**src/rtl/tmds_video_sequencer.sv**
```systemverilog
// 640x480@60 raster sequencer: generates timing, fetches pixels over req/resp,
// and emits DVI 8b/10b TMDS symbols (control tokens during blanking).
module tmds_video_sequencer #(
    parameter int   H_ACTIVE    = 640,
    parameter int   H_FP        = 16,
    parameter int   H_SYNC      = 96,
    parameter int   H_BP        = 48,
    parameter int   V_ACTIVE    = 480,
    parameter int   V_FP        = 10,
    parameter int   V_SYNC      = 2,
    parameter int   V_BP        = 33,
    parameter logic SYNC_ACTIVE = 1'b0
) (
    input  logic        pixclk,
    input  logic        rst_n,
    input  logic        enable,
    input  logic        tmds_locked,
    output logic        pix_req,
    output logic [9:0]  pix_x,
    output logic [9:0]  pix_y,
    input  logic [23:0] pix_rgb,
    output logic        frame_start,
    output logic        running,
    output logic [9:0]  TMDS_red,
    output logic [9:0]  TMDS_green,
    output logic [9:0]  TMDS_blue
);

    // state | meaning
    // OFF   | raster held at (0,0), outputs idle token, disparity cleared
    // RUN   | raster advancing, pipeline fetching and encoding
    typedef enum logic {OFF = 1'b0, RUN = 1'b1} state_t;

    localparam logic [9:0] H_LAST   = 10'(H_ACTIVE + H_FP + H_SYNC + H_BP - 1);
    localparam logic [9:0] V_LAST   = 10'(V_ACTIVE + V_FP + V_SYNC + V_BP - 1);
    localparam logic [9:0] H_ACT    = 10'(H_ACTIVE);
    localparam logic [9:0] V_ACT    = 10'(V_ACTIVE);
    localparam logic [9:0] HS_START = 10'(H_ACTIVE + H_FP);
    localparam logic [9:0] HS_END   = 10'(H_ACTIVE + H_FP + H_SYNC);
    localparam logic [9:0] VS_START = 10'(V_ACTIVE + V_FP);
    localparam logic [9:0] VS_END   = 10'(V_ACTIVE + V_FP + V_SYNC);
    localparam logic [9:0] TOK_00   = 10'b1101010100;

    state_t      state, state_nxt;
    logic [9:0]  h, v;
    logic        run_now, last_pos, active0, hs0, vs0;
    logic        de1, de2, de3;
    logic [1:0]  c1, c2, c3;
    logic [23:0] rgb_q;
    logic signed [4:0] cnt_r, cnt_g, cnt_b;
    logic [14:0] enc_r, enc_g, enc_b;

    function automatic logic [9:0] ctrl_token(input logic [1:0] c);
        case (c)
            2'b00:   return 10'b1101010100;
            2'b01:   return 10'b0010101011;
            2'b10:   return 10'b0101010100;
            default: return 10'b1010101011;
        endcase
    endfunction

    // Returns {next running disparity, 10-bit symbol}.
    function automatic logic [14:0] tmds_encode(input logic [7:0] d, input logic signed [4:0] cnt);
        logic [3:0] n1d, n1q;
        logic [8:0] qm;
        logic       use_xnor;
        logic signed [5:0] diff, c6, r6;
        logic [9:0] q;
        n1d = 4'd0;
        for (int i = 0; i < 8; i++) n1d = n1d + {3'd0, d[i]};
        use_xnor = (n1d > 4'd4) || ((n1d == 4'd4) && !d[0]);
        qm[0] = d[0];
        for (int i = 1; i < 8; i++) qm[i] = use_xnor ? ~(qm[i-1] ^ d[i]) : (qm[i-1] ^ d[i]);
        qm[8] = ~use_xnor;
        n1q = 4'd0;
        for (int i = 0; i < 8; i++) n1q = n1q + {3'd0, qm[i]};
        diff = $signed({1'b0, n1q, 1'b0}) - 6'sd8;
        c6   = {cnt[4], cnt};
        if (cnt == 5'sd0 || diff == 6'sd0) begin
            q  = {~qm[8], qm[8], qm[8] ? qm[7:0] : ~qm[7:0]};
            r6 = qm[8] ? c6 + diff : c6 - diff;
        end else if ((!cnt[4] && diff > 6'sd0) || (cnt[4] && diff < 6'sd0)) begin
            q  = {1'b1, qm[8], ~qm[7:0]};
            r6 = c6 + (qm[8] ? 6'sd2 : 6'sd0) - diff;
        end else begin
            q  = {1'b0, qm[8], qm[7:0]};
            r6 = c6 - (qm[8] ? 6'sd0 : 6'sd2) + diff;
        end
        return {r6[4:0], q};
    endfunction

    assign run_now  = (state == RUN) && tmds_locked;
    assign last_pos = (h == H_LAST) && (v == V_LAST);
    assign running  = (state == RUN);

    always_ff @(posedge pixclk or negedge rst_n) begin
        if (!rst_n) state <= OFF;
        else        state <= state_nxt;
    end

    always_comb begin
        state_nxt = state;
        case (state)
            OFF:     if (enable && tmds_locked) state_nxt = RUN;
            RUN:     if (!tmds_locked || (last_pos && !enable)) state_nxt = OFF;
            default: state_nxt = OFF;
        endcase
    end

    always_ff @(posedge pixclk or negedge rst_n) begin
        if (!rst_n) begin
            h <= '0;
            v <= '0;
        end else if (!run_now) begin
            h <= '0;
            v <= '0;
        end else if (h == H_LAST) begin
            h <= '0;
            v <= (v == V_LAST) ? 10'd0 : v + 10'd1;
        end else begin
            h <= h + 10'd1;
        end
    end

    assign active0 = (h < H_ACT) && (v < V_ACT);
    assign hs0     = (h >= HS_START && h < HS_END) ? SYNC_ACTIVE : ~SYNC_ACTIVE;
    assign vs0     = (v >= VS_START && v < VS_END) ? SYNC_ACTIVE : ~SYNC_ACTIVE;

    // Every stage clears whenever the raster is not running, so a lock drop
    // or stop flushes straight to the idle token.
    always_ff @(posedge pixclk or negedge rst_n) begin
        if (!rst_n) begin
            pix_req <= 1'b0; pix_x <= '0; pix_y <= '0; frame_start <= 1'b0;
            de1 <= 1'b0; de2 <= 1'b0; de3 <= 1'b0;
            c1 <= 2'b00; c2 <= 2'b00; c3 <= 2'b00;
            rgb_q <= '0;
        end else if (!run_now) begin
            pix_req <= 1'b0; pix_x <= '0; pix_y <= '0; frame_start <= 1'b0;
            de1 <= 1'b0; de2 <= 1'b0; de3 <= 1'b0;
            c1 <= 2'b00; c2 <= 2'b00; c3 <= 2'b00;
            rgb_q <= '0;
        end else begin
            pix_req     <= active0;
            pix_x       <= h;
            pix_y       <= v;
            frame_start <= (h == 10'd0) && (v == 10'd0);
            de1 <= active0; c1 <= {vs0, hs0};
            de2 <= de1;     c2 <= c1;
            de3 <= de2;     c3 <= c2;
            rgb_q <= pix_rgb;
        end
    end

    always_comb begin
        enc_r = tmds_encode(rgb_q[23:16], cnt_r);
        enc_g = tmds_encode(rgb_q[15:8],  cnt_g);
        enc_b = tmds_encode(rgb_q[7:0],   cnt_b);
    end

    always_ff @(posedge pixclk or negedge rst_n) begin
        if (!rst_n) begin
            TMDS_red <= TOK_00; TMDS_green <= TOK_00; TMDS_blue <= TOK_00;
            cnt_r <= '0; cnt_g <= '0; cnt_b <= '0;
        end else if (!run_now) begin
            TMDS_red <= TOK_00; TMDS_green <= TOK_00; TMDS_blue <= TOK_00;
            cnt_r <= '0; cnt_g <= '0; cnt_b <= '0;
        end else if (de3) begin
            TMDS_red   <= enc_r[9:0];
            TMDS_green <= enc_g[9:0];
            TMDS_blue  <= enc_b[9:0];
            cnt_r <= $signed(enc_r[14:10]);
            cnt_g <= $signed(enc_g[14:10]);
            cnt_b <= $signed(enc_b[14:10]);
        end else begin
            TMDS_red   <= TOK_00;
            TMDS_green <= TOK_00;
            TMDS_blue  <= ctrl_token(c3);
            cnt_r <= '0; cnt_g <= '0; cnt_b <= '0;
        end
    end

endmodule

```
**config.mk**
```make
export PLATFORM = ihp-sg13g2
export DESIGN_NAME = tmds_video_sequencer
export DESIGN_NICKNAME = d
export VERILOG_FILES = /design/src/rtl/tmds_video_sequencer.sv
export SDC_FILE = /design/constraint.sdc
export NUM_CORES = 1
export LEC_CHECK = 0
export BUFFER_PORTS_ARGS = -buffer_cell sg13g2_buf_4
export CORE_MARGIN = 35
export CORE_UTILIZATION = 60
export DETAILED_ROUTE_END_ITERATION = 6
export PLACE_DENSITY_LB_ADDON = 0.12
export SLEW_MARGIN = 40
export SYNTH_ARGS = -nofsm -noshare
export SYNTH_HDL_FRONTEND = slang
export SYNTH_SLANG_ARGS = --single-unit
```
**constraint.sdc**
```tcl
create_clock -name pixclk -period 8.75 [get_ports pixclk]
set_clock_uncertainty 0.2 [all_clocks]
set_input_delay 1.75 -clock pixclk [delete_from_list [all_inputs] [get_ports pixclk]]
set_output_delay 1.75 -clock pixclk [all_outputs]
set_load 0.01 [all_outputs]
```
**ihp-sg13g2_excerpts/config.mk**
```make
# Some lines of ihp-sg13g2/config.mk
# A value set with ?= is a default, which the design's own settings replace.
export DONT_USE_CELLS += \
sg13g2_lgcp_1 \
sg13g2_sighold \
sg13g2_slgcp_1 \
sg13g2_dfrbp_2
export IO_PLACER_V ?= Metal2
export IO_PLACER_H ?= Metal3
export CORE_MARGIN ?= 17.5
export PLACE_DENSITY ?= 0.65
export MIN_ROUTING_LAYER    ?= Metal2
export MAX_ROUTING_LAYER    ?= Metal5
```
**ihp-sg13g2_excerpts/tech.lef**
```lef
# Some lines of ihp-sg13g2/lef/sg13g2_tech.lef
LAYER Metal2
  TYPE ROUTING ;
  DIRECTION VERTICAL ;
  PITCH 0.48 ;
  WIDTH 0.20 ;
END Metal2
LAYER Metal3
  TYPE ROUTING ;
  DIRECTION HORIZONTAL ;
  PITCH 0.42 ;
  WIDTH 0.20 ;
END Metal3
LAYER Metal4
  TYPE ROUTING ;
  DIRECTION VERTICAL ;
  PITCH 0.48 ;
  WIDTH 0.20 ;
END Metal4
LAYER Metal5
  TYPE ROUTING ;
  DIRECTION HORIZONTAL ;
  PITCH 0.42 ;
  WIDTH 0.20 ;
END Metal5
# Some lines of ihp-sg13g2/lef/sg13g2_stdcell.lef
SITE CoreSite
  CLASS CORE ;
  SIZE 0.48 BY 3.78 ;
END CoreSite
```
**ihp-sg13g2_excerpts/setRC.tcl**
```tcl
# Some lines of ihp-sg13g2/setRC.tcl
# Resistance in kohm and capacitance in pF, per um of wire. Final timing uses extracted values instead.
set_layer_rc -layer Metal2 -resistance 2.53519E-03 -capacitance 1.69121E-04
set_layer_rc -layer Metal3 -resistance 1.54329E-03 -capacitance 1.82832E-04
set_layer_rc -layer Metal4 -resistance 6.31424E-04 -capacitance 1.66454E-04
set_layer_rc -layer Metal5 -resistance 6.84051E-04 -capacitance 8.57431E-05
set_wire_rc -signal -resistance 2.07259E-03 -capacitance 1.73072E-04
set_wire_rc -clock -resistance 2.48603E-03 -capacitance 1.44812E-04
```
**ihp-sg13g2_excerpts/cells.lib**
```liberty
/* Parts of the Liberty data used for synthesis and timing (excerpt, values as in the source).
   Cells: for some kinds of gate, the type with the most total area after synthesis of run 1. It
   also covers part of the worst setup path after layout of run 1. Delay tables are given for some
   arcs of that path, cut to the rows and columns near its slews and loads. Where several tables fit
   an arc's edges, the slowest sets its delay; tables that set no delay on this path are left out.
   Further tables are examples, with their first few index points only. Other cells, attributes and
   tables are omitted. */
/* ihp-sg13g2/lib/sg13g2_stdcell_typ_1p20V_25C.lib */
library (sg13g2_stdcell_typ_1p20V_25C) {
  delay_model : table_lookup;
  capacitive_load_unit (1,pf);
  leakage_power_unit : "1pW";
  time_unit : "1ns";
  voltage_unit : "1V";
  nom_temperature : 25;
  nom_voltage : 1.2;
  operating_conditions (sg13g2_stdcell_typ_1p20V_25C) {
    process : 1;
    temperature : 25;
    voltage : 1.2;
  }
  lu_table_template (TIMING_DELAY_7x7ds1) {
    variable_1 : input_net_transition;
    variable_2 : total_output_net_capacitance;
  }
  power_lut_template (passive_POWER_7x1ds1) {
    variable_1 : input_transition_time;
  }
  cell (sg13g2_a21oi_1) {
    area : 9.072;
    pin (Y) {
      direction : "output";
      function : "!((A1*A2)+B1)";
      timing () {
        related_pin : "A2";
        timing_sense : negative_unate;
        timing_type : combinational;
        cell_fall (TIMING_DELAY_7x7ds1) {
          index_1 ("0.0186, 0.0966, 0.174");
          index_2 ("0.001, 0.0234, 0.039");
          values ( \
            "0.0437264, 0.138243, 0.202253", \
            "0.0725252, 0.175583, 0.240124", \
            "0.0914559, 0.207923, 0.275062" \
          );
        }
      }
    }
    pin (A1) {
      direction : "input";
      capacitance : 0.00301392;
      rise_capacitance : 0.00298592;
      fall_capacitance : 0.00304192;
    }
    pin (A2) {
      direction : "input";
      capacitance : 0.00304949;
      rise_capacitance : 0.00309582;
      fall_capacitance : 0.00300316;
    }
    pin (B1) {
      direction : "input";
      capacitance : 0.00287829;
      rise_capacitance : 0.0029488;
      fall_capacitance : 0.00280779;
    }
  }
  cell (sg13g2_dfrbpq_1) {
    area : 48.9888;
    cell_leakage_power : 510.516;
    pin (Q) {
      direction : "output";
      function : "IQ";
    }
    pin (CLK) {
      direction : "input";
      capacitance : 0.00276968;
      rise_capacitance : 0.00296935;
      fall_capacitance : 0.00253673;
      internal_power () {
        rise_power (passive_POWER_7x1ds1) {
          index_1 ("0.0186, 0.0966");
          values ( \
            "0.0110468, 0.0106605" \
          );
        }
      }
    }
    pin (D) {
      direction : "input";
      capacitance : 0.00141962;
      rise_capacitance : 0.00140953;
      fall_capacitance : 0.00142972;
    }
    pin (RESET_B) {
      direction : "input";
      capacitance : 0.00508666;
      rise_capacitance : 0.00509659;
      fall_capacitance : 0.00507838;
    }
    ff (IQ,IQN) {
      clear : "RESET_B'";
      clocked_on : "CLK";
      next_state : "D";
    }
  }
  cell (sg13g2_nand4_1) {
    area : 10.8864;
    pin (Y) {
      direction : "output";
      function : "!(A*B*C*D)";
      timing () {
        related_pin : "D";
        timing_sense : negative_unate;
        timing_type : combinational;
        cell_fall (TIMING_DELAY_7x7ds1) {
          index_1 ("0.174, 0.3294, 0.6408");
          index_2 ("0.001, 0.0234, 0.039");
          values ( \
            "0.1265, 0.313436, 0.436884", \
            "0.15249, 0.354015, 0.480567", \
            "0.187634, 0.422377, 0.557601" \
          );
        }
      }
    }
    pin (A) {
      direction : "input";
      capacitance : 0.00287103;
      rise_capacitance : 0.00290247;
      fall_capacitance : 0.00283958;
    }
    pin (B) {
      direction : "input";
      capacitance : 0.00301034;
      rise_capacitance : 0.00310698;
      fall_capacitance : 0.00291369;
    }
    pin (C) {
      direction : "input";
      capacitance : 0.00302907;
      rise_capacitance : 0.00313842;
      fall_capacitance : 0.00291972;
    }
    pin (D) {
      direction : "input";
      capacitance : 0.00299934;
      rise_capacitance : 0.00312127;
      fall_capacitance : 0.00287742;
    }
  }
  cell (sg13g2_nor2_1) {
    area : 7.2576;
    cell_leakage_power : 82.9235;
    pin (Y) {
      direction : "output";
      function : "!(A+B)";
    }
    pin (A) {
      direction : "input";
      capacitance : 0.00304068;
      rise_capacitance : 0.00301218;
      fall_capacitance : 0.00306918;
    }
    pin (B) {
      direction : "input";
      capacitance : 0.00291906;
      rise_capacitance : 0.00299277;
      fall_capacitance : 0.00284534;
    }
  }
  cell (sg13g2_nor4_2) {
    area : 21.7728;
    pin (Y) {
      direction : "output";
      function : "!(A+B+C+D)";
      timing () {
        related_pin : "D";
        timing_sense : negative_unate;
        timing_type : combinational;
        cell_fall (TIMING_DELAY_7x7ds1) {
          index_1 ("0.0186, 0.0966, 0.174");
          index_2 ("0.001, 0.0468");
          values ( \
            "0.023581, 0.0761434", \
            "0.047281, 0.122949", \
            "0.0596324, 0.158041" \
          );
        }
      }
    }
    pin (A) {
      direction : "input";
      capacitance : 0.00575888;
      rise_capacitance : 0.00569235;
      fall_capacitance : 0.0058254;
    }
    pin (B) {
      direction : "input";
      capacitance : 0.00571716;
      rise_capacitance : 0.00569981;
      fall_capacitance : 0.0057345;
    }
    pin (C) {
      direction : "input";
      capacitance : 0.00567206;
      rise_capacitance : 0.00570015;
      fall_capacitance : 0.00564397;
    }
    pin (D) {
      direction : "input";
      capacitance : 0.00553397;
      rise_capacitance : 0.00571868;
      fall_capacitance : 0.00534926;
    }
  }
  cell (sg13g2_o21ai_1) {
    area : 9.072;
    pin (Y) {
      direction : "output";
      function : "!((A1+A2)*B1)";
      timing () {
        related_pin : "A1";
        timing_sense : negative_unate;
        timing_type : combinational;
        cell_rise (TIMING_DELAY_7x7ds1) {
          index_1 ("0.0186, 0.0966, 0.174");
          index_2 ("0.0234, 0.039, 0.0648");
          values ( \
            "0.223627, 0.330984, 0.508018", \
            "0.256032, 0.363672, 0.540956", \
            "0.283765, 0.391799, 0.569293" \
          );
        }
      }
    }
    pin (A1) {
      direction : "input";
      capacitance : 0.00337155;
      rise_capacitance : 0.00346418;
      fall_capacitance : 0.00327892;
    }
    pin (A2) {
      direction : "input";
      capacitance : 0.0033406;
      rise_capacitance : 0.00352754;
      fall_capacitance : 0.00315366;
    }
    pin (B1) {
      direction : "input";
      capacitance : 0.00320963;
      rise_capacitance : 0.00329962;
      fall_capacitance : 0.00311964;
    }
  }
  cell (sg13g2_xnor2_1) {
    area : 14.5152;
    cell_leakage_power : 194.767;
    pin (Y) {
      direction : "output";
      function : "!(A^B)";
    }
    pin (A) {
      direction : "input";
      capacitance : 0.00562179;
      rise_capacitance : 0.00565498;
      fall_capacitance : 0.0055886;
    }
    pin (B) {
      direction : "input";
      capacitance : 0.00508831;
      rise_capacitance : 0.00510961;
      fall_capacitance : 0.00506701;
    }
  }
  cell (sg13g2_xor2_1) {
    area : 14.5152;
    pin (X) {
      direction : "output";
      function : "(A^B)";
      timing () {
        related_pin : "B";
        timing_sense : positive_unate;
        timing_type : combinational;
        when : "!A";
        cell_rise (TIMING_DELAY_7x7ds1) {
          index_1 ("0.174, 0.3294");
          index_2 ("0.001, 0.0234, 0.039");
          values ( \
            "0.127468, 0.258204, 0.347816", \
            "0.158904, 0.289961, 0.379787" \
          );
        }
      }
    }
    pin (A) {
      direction : "input";
      capacitance : 0.00574527;
      rise_capacitance : 0.00581365;
      fall_capacitance : 0.00567688;
    }
    pin (B) {
      direction : "input";
      capacitance : 0.00513561;
      rise_capacitance : 0.00521677;
      fall_capacitance : 0.00505445;
    }
  }
}
```
**Yosys cells after proc, flatten, opt, wreduce, memory -nomap -nowiden**

Index checks and enable logic that the tools add are counted.

- Bits in registers: 120
- Input bits: 28
- Logic and storage cells: 278

- $add $sub $neg: 65
- Magnitude comparators: 15
- Equal/unequal tests: 8
- Mux-type cells: 78
- Bitwise logic cells: 49
- Reduce and logical (&&, ||, !) cells: 44

Operators with widths:

| kind | number |
|---|---|
| 10-bit two-way mux | 19 |
| 4-bit by 1-bit adder with 4-bit output | 24 |
| 5-bit two-way mux | 15 |
| 5-bit adder | 6 |
| 10-bit case mux with 3 select lines | 1 |
| 5-bit subtractor | 6 |
| 1-bit two-way mux | 29 |
| 1-bit NOT | 25 |
| 3-bit by 1-bit adder with 4-bit output | 6 |
| 24-bit two-way mux | 1 |
| 8-bit two-way mux | 3 |
| 8-bit NOT | 3 |
| 1-bit bitwise XOR | 21 |
| 10-bit by 1-bit adder with 10-bit output (second input constant) | 2 |
| 10-bit equality test (second input constant) | 2 |
| 10-bit zero test | 2 |
| 10-bit < comparator (second input constant) | 2 |
| 10-bit by 9-bit < comparator with 1-bit output (second input constant) | 2 |
| 2-bit by 1-bit adder with 3-bit output | 6 |
| 6-bit by 1-bit > comparator with 1-bit output (second input constant) | 3 |
| 6-bit zero test | 3 |
| 6-bit by 1-bit < comparator with 1-bit output (second input constant) | 3 |
| 2-bit two-way mux | 9 |
| 5-bit by 4-bit subtractor with 6-bit output (second input constant) | 3 |
| 16 further kinds | 63 |

**Logic depth before layout (Yosys ltp)**

Gate-level depths: netlist of run 1.

- Depth after elaboration: 38
- Depth in mapped cells: 25
- Depth with buffers taken out: 17

**Worst setup path after synthesis of run 1**

No wires, ideal clock.

- Path kind: reg-to-reg
- Start point: reg rgb_q[0]
- End point: reg cnt_b[4]
- Arrival: 3.050 ns
- Path slack: 5.379 ns
- Stages on the path, launching flop included: 23
- Path buffers: 5
- Cells stage by stage: dfrbpq_1 > buf_8 > xnor2_1 > xnor2_1 > xnor2_1 > buf_4 > xnor2_1 > xnor2_1 > and3_2 > or4_2 > and4_1 > buf_4 > a21o_2 > buf_8 > a21o_1 > buf_2 > a221oi_1 > o21ai_1 > a22oi_1 > mux2_1 > nand4_1 > nor2b_2 > mux2_1

- Longest elaborated chain between the ends: 38

Ends and longest elaborated chain:

| element | line | source |
|---|---|---|
| start: declaration | 49 | `logic [23:0] rgb_q;` |
| start signal: assignment | 150 | `rgb_q <= pix_rgb;` |
| parallel branches: the longest is 35 deep, another holds 3-bit by 1-bit adder with 4-bit output | - |  |
| 5-bit two-way mux (*) | 79 | `if (cnt == 5'sd0 \|\| diff == 6'sd0) begin` |
| 5-bit two-way mux (*) | 167 | `end else if (de3) begin` |
| 5-bit two-way mux (*) | 164 | `end else if (!run_now) begin` |
| end signal: assignment | 173 | `cnt_b <= $signed(enc_b[14:10]);` |
| end: declaration | 50 | `logic signed [4:0] cnt_r, cnt_g, cnt_b;` |

Every way passes the cells marked *.
A chain may end at the register's enable or synchronous reset.

**Worst setup path in the final report of run 1**

- Start point: reg rgb_q[1]
- End point: reg TMDS_blue[4]

- Longest elaborated chain between the ends: 38

Ends and longest elaborated chain:

| element | line | source |
|---|---|---|
| parallel branches: the longest is 35 deep, another holds 3-bit by 1-bit adder with 4-bit output | - |  |
| 10-bit two-way mux (*) | 79 |  |
| 10-bit two-way mux (*) | 167 |  |
| 10-bit two-way mux (*) | 164 |  |
| end signal: assignment | 170 | `TMDS_blue <= enc_b[9:0];` |
| end signal: assignment | 177 | `TMDS_blue <= ctrl_token(c3);` |
| end: declaration | 26 | `output logic [9:0] TMDS_blue` |

Marked as above.

**The excerpt's cells in the synthesized netlist of run 1**

Instances and area:

| cell | number | total area (um2) |
|---|---|---|
| dfrbpq_1 | 117 | 5731.7 |
| xnor2_1 | 119 | 1727.3 |
| nor2_1 | 148 | 1074.1 |
| a21oi_1 | 85 | 771.1 |
| o21ai_1 | 73 | 662.3 |
| xor2_1 | 41 | 595.1 |
| nand4_1 | 25 | 272.2 |
| nor4_2 | 2 | 43.5 |
| other types (32) | 686 | 6679.8 |
| all cells | 1296 | 17557.1 |

**Worst setup path after layout of run 1, arc by arc**

Loads are pin plus wire capacitance. Wire resistance can move a delay away from a plain table lookup.

- Path kind: reg-to-reg
- Clock arrival at the launching flip-flop: 0.3582 ns

Arcs:

| cell | arc | edge in and out | wire delay to the input (ns) | slew at the input (ns) | load (pF) | arc delay (ns) |
|---|---|---|---|---|---|---|
| dfrbpq_1 | CLK -> Q | rise -> rise | 0.0000 | 0.0233 | 0.0239 | 0.2251 |
| xnor2_1 | B -> Y | rise -> rise | 0.0002 | 0.1029 | 0.0354 | 0.2885 |
| xnor2_1 | B -> Y | rise -> rise | 0.0003 | 0.3119 | 0.0362 | 0.3843 |
| xnor2_1 | B -> Y | rise -> rise | 0.0001 | 0.3468 | 0.0390 | 0.4162 |
| xnor2_1 | A -> Y | rise -> rise | 0.0005 | 0.3708 | 0.0332 | 0.3680 |
| xnor2_1 | B -> Y | rise -> fall | 0.0006 | 0.3215 | 0.0446 | 0.3534 |
| and4_1 | C -> X | fall -> fall | 0.0004 | 0.2850 | 0.0042 | 0.1753 |
| nor4_1 | B -> Y | fall -> rise | 0.0000 | 0.0336 | 0.0120 | 0.2473 |
| nand4_1 | D -> Y | rise -> fall | 0.0001 | 0.2582 | 0.0225 | 0.3276 |
| nor4_2 | A -> Y | fall -> rise | 0.0003 | 0.2822 | 0.0111 | 0.2323 |
| nor4_2 | D -> Y | rise -> fall | 0.0001 | 0.1702 | 0.0167 | 0.0922 |
| o21ai_1 | A1 -> Y | fall -> rise | 0.0003 | 0.0828 | 0.0348 | 0.3286 |
| nand2_2 | A -> Y | rise -> fall | 0.0007 | 0.3643 | 0.0044 | 0.0933 |
| o21ai_1 | B1 -> Y | fall -> rise | 0.0000 | 0.0738 | 0.0372 | 0.1810 |
| xnor2_1 | B -> Y | rise -> rise | 0.0004 | 0.3871 | 0.0127 | 0.2301 |
| xor2_1 | B -> X | rise -> rise | 0.0001 | 0.1859 | 0.0039 | 0.1468 |
| a21oi_1 | A2 -> Y | rise -> fall | 0.0000 | 0.0698 | 0.0027 | 0.0704 |

- Arrival: 4.5230 ns
- Data required time: 8.7861 ns
- Path slack: 4.2631 ns

==> impl_metrics.tcl, run 1 <==
set metrics [dict create \
    worstPathRequired_ns 8.79 \
    hold_end "de3$_DFF_PN0_" \
    grt_usage_pct 7.88 \
    hp-class "flop to flop" \
    use_metal3_pct 12.2 \
    slew_viol_final 0 \
    wirelength_um 34700 \
    grt_pass1_wl_um 55900 \
    rr_startpoint "rgb_q[1]$_DFF_PN0_" \
    num_io_pins 81 \
    startpoint_type "flop" \
    irDropWorstVdd_uv 2370 \
    slowest_stage "xnor2_1" \
    overflow 0 \
    ctsResizeCount 0 \
    coreArea_um2 28400 \
    yosys.area.top_type "dfrbpq_1" \
    grt_max_degree 17 \
    p_leak_uw 0.667 \
    timing.final.crit_share_pct 51.3 \
    regArea_um2 5730 \
    pre_cts_ws_ns 4.46 \
    worstPathArrival_ns 4.52 \
    drtIter0Drc 588 \
    p_per_area_nw_per_um2 110 \
    final_layout_size_suffix_gt1_share_pct 10.1 \
    taps 0 \
    cts_max_level 5 \
    holdPathStages 1 \
    p_sw_share_pct 28.6 \
    wl_metal3_um 15000 \
    reg2reg_setup_slack_ns 4.26 \
    syn_inst 1296 \
    clk_path_buf_depth 3 \
    layout_setup_ws_ns 4.26 \
    layout.nets 1419 \
    antenna_left 0 \
    wl_per_cell_um 24.8 \
    p_int_uw 1570 \
    clkTransAtPathRegs_ns 0.03 \
    crit_path_frequent_cell "xnor2_1" \
    num_vias 9028 \
    p_switching_uw 627 \
    cts_hold_buf 0 \
    dieArea_um2 58100 \
    cts.sinks 117 \
    fmax_mhz 223 \
    cts_setup_buffers 0 \
    synth_area_leaders "dfrbpq_1 33%, xnor2_1 9.8%, nor2_1 6.1%" \
    wl_metal4_um 1190 \
    pwr-share-comb_pct 30.9 \
    period_needed_ns 4.49 \
    ys_top_cells_by_count "148 x nor2_1, 119 x xnor2_1, 117 x dfrbpq_1" \
    avgSynthCellArea_um2 13.5 \
    power.share.sequential_pct 34.3 \
    yosysUniqueCellTypes 40 \
    io_buffers 80 \
    die_w_um 241 \
    area_growth_pct 13.1 \
    yosysMostFrequentCell "nor2_1" \
    ys.flop_type "dfrbpq_1" \
    worstPathMaxFanout 8 \
    nFillCells 1373 \
    status "finished, violations left" \
    drt-metal2-wl_um 18500 \
    metal2_usage_pct 20.1 \
    critPathKind "flop to flop" \
    first_pass_iters 5 \
    drv_fanout 1 \
    finalSetupTns_ns 0 \
    rsz0062_at_grt "false" \
    path_cells "xnor2_1 > xnor2_1 > xnor2_1 > xnor2_1 > xnor2_1 > and4_1 > nor4_1 > nand4_1 > nor4_2 > nor4_2 > o21ai_1 > nand2_2 > o21ai_1 > xnor2_1 > xor2_1 > a21oi_1" \
    yosysSeqAreaShare_pct 32.6 \
    cp_slowest_stage_delay_ns 0.42 \
    synth_nets 1324 \
    stdcell_count 1400 \
    ff2ff_path_depth 16 \
    dp.cells 1340 \
    synth_top_area_share_pct 32.6 \
    violations "fanout limit" \
    first_global_vias 9018 \
    cts-root-buf "buf_8" \
    die_h_um 241 \
    yosysWarnings 1 \
    post-dp-hpwl_um 26700 \
    num_rows 44 \
    ys_seq_elements 117 \
    relSlewSlack_pct 77.3 \
    path_delay_family "XOR/XNOR gates" \
    antenna_cells 0 \
    hold_start "de2$_DFF_PN0_" \
    synth_area_um2 17600 \
    cts_buffers 49 \
    tritoncts "built" \
    r2r-end "TMDS_blue[4]$_DFF_PN1_" \
    path_buf_inv 0 \
    cp-end-kind "flop" \
    place.gp.congestion 0.516 \
    clk_latency_ns 0.37 \
    maxCapViolCount 0 \
    hold_viol 0 \
    grt_use_metal4_pct 0.0442 \
    post-route-util_pct 69.8 \
    start_util_pct 61.8 \
    setup_viol 0 \
    drc 0 \
    multi_input_area_um2 10400 \
    antenna_found_initial 0 \
    power.clock.fraction_pct 34.8 \
    top_usage_layer "Metal2" \
    tightest_slew_ns 0.569 \
    vias_per_cell 6.45 \
]
## worst max-delay path by stage
stage | startpoint | endpoint | slack [ns] | cells after the start
final | rgb_q[1]$_DFF_PN0_ | TMDS_blue[4]$_DFF_PN1_ | 4.26 | 16
after CTS | rgb_q[1]$_DFF_PN0_ | TMDS_blue[4]$_DFF_PN1_ | 4.40 | 16
after global placement | rgb_q[9]$_DFF_PN0_ | TMDS_green[6]$_DFF_PN1_ | 4.69 | 20
after floorplan | rgb_q[0]$_DFF_PN0_ | cnt_b[4]$_DFF_PN0_ | 5.38 | 22
after detailed placement | rgb_q[1]$_DFF_PN0_ | TMDS_blue[4]$_DFF_PN1_ | 4.46 | 16
after global routing | rgb_q[1]$_DFF_PN0_ | TMDS_blue[4]$_DFF_PN1_ | 4.05 | 16
## stage by stage
stage,power (uW),hold slack [ns],area (um2)
after CTS,2180,0.0471,19900
after global placement,1410,0.0447,18300
final,2190,0.0431,19900
after global routing,2290,0.0462,19900
after detailed placement,1420,0.0472,18300
after floorplan,1320,0.0440,17600
## state kept, by name (all words and copies together) (netlist names)
name and flops:
frame_start 1, v 10, c3 2, h 10, running 1, de1 1, c1 2, cnt_g 4
TMDS_red 10, TMDS_green 10, pix_y 10, TMDS_blue 10, pix_x 10, cnt_r 4, cnt_b 4, rgb_q 24
c2 2, de3 1, de2 1
## power by group through the flow
stage	clock network, uW	registers, uW	logic (uW)
final	764	753	677
after global routing	797	754	739
after CTS	768	753	664
after detailed placement	0	758	658
after global placement	0	758	651
after floorplan	0	752	567
## cells by family (layout without fill, tap and decap cells)
| family | count (synthesis) | count (layout) | share of synthesized area (%) |
|---|---|---|---|
| simple gates | 569 | 569 | 28.9 |
| compound gates | 244 | 244 | 14.5 |
| buf+inv | 180 | 284 | 7.87 |
| xor+xnor | 160 | 160 | 13.2 |
| flops | 117 | 117 | 32.6 |
| mux | 26 | 26 | 2.80 |
## worst reg2reg max path, delay by kind of cell (launching register included)
kind / cells / stage delay (ns)
xor+xnor: 7 / 2.19
compound gates: 3 / 0.58
flops: 1 / 0.23
simple gates: 6 / 1.17
## metal layers
layer   share of wire (%)  vias to the layer above
Metal1                  -                     4680
Metal2                 53                     4113
Metal3                 43                      227
Metal4                3.4                        8
Metal5               0.15                        -
## area by class of cell
class | count | area share [%]
clock buffers | 49 | 7.58
clock inverters | 11 | 0.302
inverters | 53 | 1.46
repair buffers | 171 | 9.18
flip-flops and latches | 117 | 28.9
multi-input cells | 999 | 52.6
## cells in the final DEF, fill, tap and decap left out, types with 2 or more instances in the layout
| cell | instances |
|---|---|
| and3_2 | 2 |
| buf_8 | 33 |
| a221oi_1 | 33 |
| mux2_1 | 25 |
| nand2_1 | 90 |
| nand3_1 | 37 |
| nor2b_1 | 7 |
| nor4_2 | 2 |
| xor2_1 | 41 |
| or4_1 | 6 |
| and4_1 | 11 |
| buf_16 | 16 |
| a22oi_1 | 22 |
| a21oi_1 | 85 |
| xnor2_1 | 119 |
| buf_1 | 91 |
| dfrbpq_1 | 117 |
| o21ai_1 | 73 |
| nor2_1 | 148 |
| nand2b_1 | 23 |
| nor4_1 | 30 |
| a21o_1 | 28 |
| nand4_1 | 25 |
| and2_1 | 86 |
| or2_1 | 26 |
| inv_1 | 63 |
| nand3b_1 | 7 |
| a21oi_2 | 2 |
| and3_1 | 11 |
| buf_4 | 80 |
| nor3_1 | 43 |
| or3_1 | 10 |
(Power assumes the default switching activity.)
==> run 2: changes to the inputs <==
- CORE_UTILIZATION: 60 -> 56
- clock period: 8.75 -> 3.73 ns (I/O delays scaled with it)
==> run 2 against run 1 <==
- the flow still finishes with violations (fanout limit)
- cell count rose by 4.9%
- sequential share of layout area shrank 0.90 points
- maximum frequency grew 28%
- utilization shrank 3.1 points
- clock power increased by 130%
- first-iteration DRC count shrank 2.9%
- via count increased by 3.3%
- critical path depth increased by 2
- cell area is 3.3% higher
- critical endpoint is now TMDS_green[7]$_DFF_PN0_
==> impl_metrics.tcl, run 2 (synthesis gave the netlist of run 1 again) <==
set metrics [dict create \
    status "finished, violations left" \
    violations "fanout limit" \
    dp.cells 1369 \
    layout.nets 1487 \
    die_w_um 247 \
    cts-root-buf "buf_8" \
    io_buffers 80 \
    cts_max_level 5 \
    tightest_slew_ns 0.422 \
    finalSetupTns_ns 0 \
    coreArea_um2 30700 \
    largest_register "rgb_q" \
    layout_commonest_cell "nor2_1" \
    final_cell_mix "145 x nor2_1, 141 x buf_1, 119 x xnor2_1" \
    layout_setup_ws_ns 0.216 \
    largest_reg_flops 24 \
    critPathKind "flop to flop" \
    first_pass_iters 4 \
    start_util_pct 57.2 \
    grt_max_degree 17 \
    drc 0 \
    die_h_um 247 \
    tritoncts "built" \
    total_power_uw 5250 \
    final_layout_size_suffix_gt1_share_pct 12.2 \
    nFillCells 1539 \
    vias_per_cell 6.35 \
    overflow 0 \
    cts_buffers 49 \
    timing.final.crit_share_pct 94.2 \
    first_global_vias 8963 \
    dieArea_um2 61000 \
    clk_path_buf_depth 3 \
    num_io_pins 81 \
    cts_hold_buf 0 \
    area_growth_pct 16.7 \
    p_leak_uw 0.770 \
    hold_ws_ns 0.0422 \
    hold_viol 0 \
    p_per_area_nw_per_um2 256 \
    relSlewSlack_pct 83.2 \
    clk_latency_ns 0.37 \
    startpoint_type "flop" \
    num_rows 46 \
    slew_viol_final 0 \
    antenna_found_initial 0 \
    grt_usage_pct 7.63 \
    worstPathArrival_ns 3.55 \
    cp-end-kind "flop" \
    wirelength_um 36300 \
    drtIter0Drc 571 \
    maxCapViolCount 0 \
    rsz0062_at_grt "true" \
    num_vias 9329 \
    drv_fanout 1 \
    worstPathRequired_ns 3.77 \
    hp-class "flop to flop" \
    place.gp.congestion 0.504 \
    irDropWorstVdd_uv 16600 \
    grt_pass1_wl_um 57300 \
    period_needed_ns 3.51 \
    antenna_cells 0 \
    fmax_mhz 285 \
    pre_cts_ws_ns 0.00758 \
    setup_viol 0 \
    worstPathMaxFanout 6 \
    antenna_left 0 \
    post-dp-hpwl_um 27600 \
    clkTransAtPathRegs_ns 0.02 \
    cts.sinks 117 \
    wl_per_cell_um 24.7 \
    stdcell_count 1468 \
    taps 0 \
]
==> run 2: changes by cell type in the layout (fill, tap and decap cells not counted), sizes merged <==
| cell | before | now |
|---|---|---|
| buf | 220 | 288 |
==> run 2: layer usage <==
layer / vias to the layer above / routed length (um) / track usage (%)
Metal4: 4 / 1350 / 0.111
Metal5: - / 12 / 0
Metal2: 4231 / 19900 / 19.9
Metal3: 260 / 15100 / 11.4
Metal1: 4834 / - / -
==> run 2: path summary, 6_finish.rpt <==
path                                      from                      end  slack (ns)  cells past startpoint
setup / recovery           rgb_q[11]$_DFF_PN0_  TMDS_green[7]$_DFF_PN0_        0.22                     18
min in group asynchronous                rst_n      rgb_q[19]$_DFF_PN0_        0.54                      2
hold / removal                 c2[1]$_DFF_PN0_          c3[1]$_DFF_PN0_        0.04                      1
setup reg to reg           rgb_q[11]$_DFF_PN0_  TMDS_green[7]$_DFF_PN0_        0.22                     18
max in group asynchronous                rst_n           h[1]$_DFF_PN0_        2.09                      5
hold reg to reg                c2[1]$_DFF_PN0_          c3[1]$_DFF_PN0_        0.04                      1
==> run 2: report_power, final <==
group          switching, uW  internal [uW]
clock                    502           1280
sequential              26.1           1740
combinational            975            729
total                   1500           3750
==> run 2: through the flow <==
stage | area [um2] | utilization, %
finish | 20500 | 66.7
CTS | 20100 | 65.4
detailed placement | 18500 | 60.3
global route | 20500 | 66.7
floorplan | 17600 | -
global placement | 18500 | 60.3
==> run 2: what timing repair did <==
action	4_1_cts	5_1_grt
setup endpoints to repair	1	37
pin swaps	1	24
setup buffers	1	38
resized for setup	0	23
==> run 2: area by class of cell <==
type	instances	area, um2	share of cell area [%]
flip-flops and latches	117	5730	28.0
inverters	53	290	1.42
multi-input cells	999	10500	51.5
repair buffers	239	2360	11.5
clock inverters	11	59.9	0.292
clock buffers	49	1500	7.34
==> run 2: worst max-delay path, stage by stage, from the launching register on <==
cell and delay [ns]:
dfrbpq_1 0.28, buf_1 0.18, xor2_1 0.20, xor2_1 0.16
xnor2_1 0.11, a21oi_1 0.09, nor2_1 0.21, nand2_1 0.25
nand2_1 0.20, nand4_1 0.15, a21oi_1 0.19, nor2_1 0.13
a221oi_1 0.26, nor2_2 0.13, xnor2_1 0.12, nor2_1 0.14
buf_1 0.17, xnor2_1 0.11, and2_1 0.10
==> run 3: changes to the inputs <==
- BUFFER_PORTS_ARGS: -buffer_cell sg13g2_buf_4 -> default
- CORE_UTILIZATION: 56 -> 59
- DONT_BUFFER_PORTS: default -> 1
==> run 3 against run 2 <==
- the run still ends with fanout limit unresolved
- cell count is 7.8% lower
- power down 1.6%
- cell area fell by 7.1%
- highest routed layer is now Metal4
- largest cell class unchanged
- first-iteration DRC count is 11% lower
==> impl_metrics.tcl, run 3 (synthesis gave the netlist of run 1 again) <==
set metrics [dict create \
    die_h_um 243 \
    stdcell_count 1354 \
    timing.final.crit_share_pct 94.5 \
    cts_hold_buf 0 \
    final_layout_size_suffix_gt1_share_pct 6.43 \
    p_leak_uw 0.713 \
    layout.nets 1373 \
    dp.cells 1272 \
    maxCapViolCount 0 \
    slew_viol_final 0 \
    antenna_found_initial 0 \
    clk_path_buf_depth 3 \
    grt_max_degree 118 \
    drtIter0Drc 506 \
    first_pass_iters 4 \
    hold_viol 0 \
    hp-class "flop to flop" \
    path_buf_inv 3 \
    grt_usage_pct 7.87 \
    overflow 0 \
    num_rows 44 \
    die_w_um 243 \
    antenna_cells 0 \
    grt_pass1_wl_um 56300 \
    setup_viol 0 \
    postLayoutCellArea_um2 19000 \
    crit_path_frequent_cell "a221oi_1" \
    p_per_area_nw_per_um2 272 \
    worstPathRequired_ns 3.78 \
    layout_commonest_cell "nor2_1" \
    vias_per_cell 6.65 \
    critPathKind "flop to flop" \
    largest_register "rgb_q" \
    cts-root-buf "buf_8" \
    status "finished, violations left" \
    area_growth_pct 8.42 \
    irDropWorstVdd_uv 3790 \
    slowest_stage "a22oi_1" \
    final_cell_mix "147 x nor2_1, 119 x xnor2_1, 115 x dfrbpq_1" \
    cts_max_level 5 \
    wl_per_cell_um 26.0 \
    io_buffers 0 \
    layout_setup_ws_ns 0.206 \
    worstPathMaxFanout 8 \
    pre_cts_ws_ns 0.113 \
    tightest_slew_ns 0.428 \
    coreArea_um2 28700 \
    post-route-util_pct 66.4 \
    rsz0062_at_grt "true" \
    drv_fanout 1 \
    total_power_uw 5170 \
    dieArea_um2 58800 \
    num_vias 8999 \
    taps 0 \
    path_delay_family "compound AO/OA/AOI/OAI gates" \
    first_global_vias 8946 \
    violations "fanout limit" \
    largest_reg_flops 24 \
    cts_buffers 49 \
    period_needed_ns 3.52 \
    cts.sinks 117 \
    drc 0 \
    worstPathArrival_ns 3.57 \
    path_cells "buf_1 > or3_1 > a221oi_1 > a221oi_1 > a21o_1 > a221oi_1 > buf_1 > buf_1 > a21o_1 > nand3_1 > a22oi_1 > o21ai_1 > and2_2 > a221oi_1 > o21ai_1 > a22oi_1 > mux2_1 > nand4_1 > nor2b_2 > mux2_1" \
    cp_slowest_stage_delay_ns 0.26 \
    place.gp.congestion 0.517 \
    num_io_pins 81 \
    wirelength_um 35200 \
    clk_latency_ns 0.37 \
    startpoint_type "flop" \
    cp-end-kind "flop" \
    fmax_mhz 284 \
    start_util_pct 61.3 \
    tritoncts "built" \
    antenna_left 0 \
    post-dp-hpwl_um 26100 \
    clkTransAtPathRegs_ns 0.03 \
    dpl_cell_area_um2 17200 \
    relSlewSlack_pct 82.9 \
]
==> run 3: cell types whose count changed in the layout (fill, tap and decap cells not counted), moves of 2 or more <==
cell,change
a21oi_1,+3
nor2_2,-2
nor2_1,+2
buf_1,-28
buf_2,-5
a21oi_2,-3
buf_4,-80
==> run 3: power by group <==
| group | switching, uW | internal, uW |
|---|---|---|
| clock network | 515 | 1280 |
| registers | 30.9 | 1740 |
| logic | 922 | 682 |
| total | 1470 | 3700 |
==> run 3: layout make-up <==
type	instances	area, um2
Multi-Input combinational cell	999	10500
Fill cell	1449	9620
Sequential cell	117	5740
Clock buffer	49	1500
Timing Repair Buffer	125	929
Inverter	53	290
Clock inverter	11	59.9
==> run 3: stage by stage <==
| step | TNS, ns | hold WS [ns] |
|---|---|---|
| detailed placement | 0 | 0.0461 |
| floorplan | 0 | 0.0440 |
| finish | 0 | 0.0488 |
| global placement | 0 | 0.0457 |
| global route | -0.0958 | 0.0514 |
| CTS | 0 | 0.0453 |
==> run 3: final timing paths <==
path	cells past startpoint	to	slack (ns)	start
max	20	cnt_b[4]$_DFF_PN0_	0.21	rgb_q[5]$_DFF_PN0_
min	1	de3$_DFF_PN0_	0.05	de2$_DFF_PN0_
max reg2reg	20	cnt_b[4]$_DFF_PN0_	0.21	rgb_q[5]$_DFF_PN0_
min reg2reg	1	de3$_DFF_PN0_	0.05	de2$_DFF_PN0_
max in group asynchronous	0	rgb_q[15]$_DFF_PN0_	2.88	rst_n
min in group asynchronous	0	TMDS_red[7]$_DFF_PN0_	0.31	rst_n
==> run 3: per-layer routing <==
metal | track usage [%] | routed length, um
Metal4 | 0.0514 | 1450
Metal2 | 19.8 | 18500
Metal3 | 12.3 | 15300
Metal5 | 0 | 0
==> run 3: repair_timing <==
action / CTS / global route
setup buffers: 0 / 22
setup endpoints to repair: 0 / 38
gates resized for setup: 0 / 17
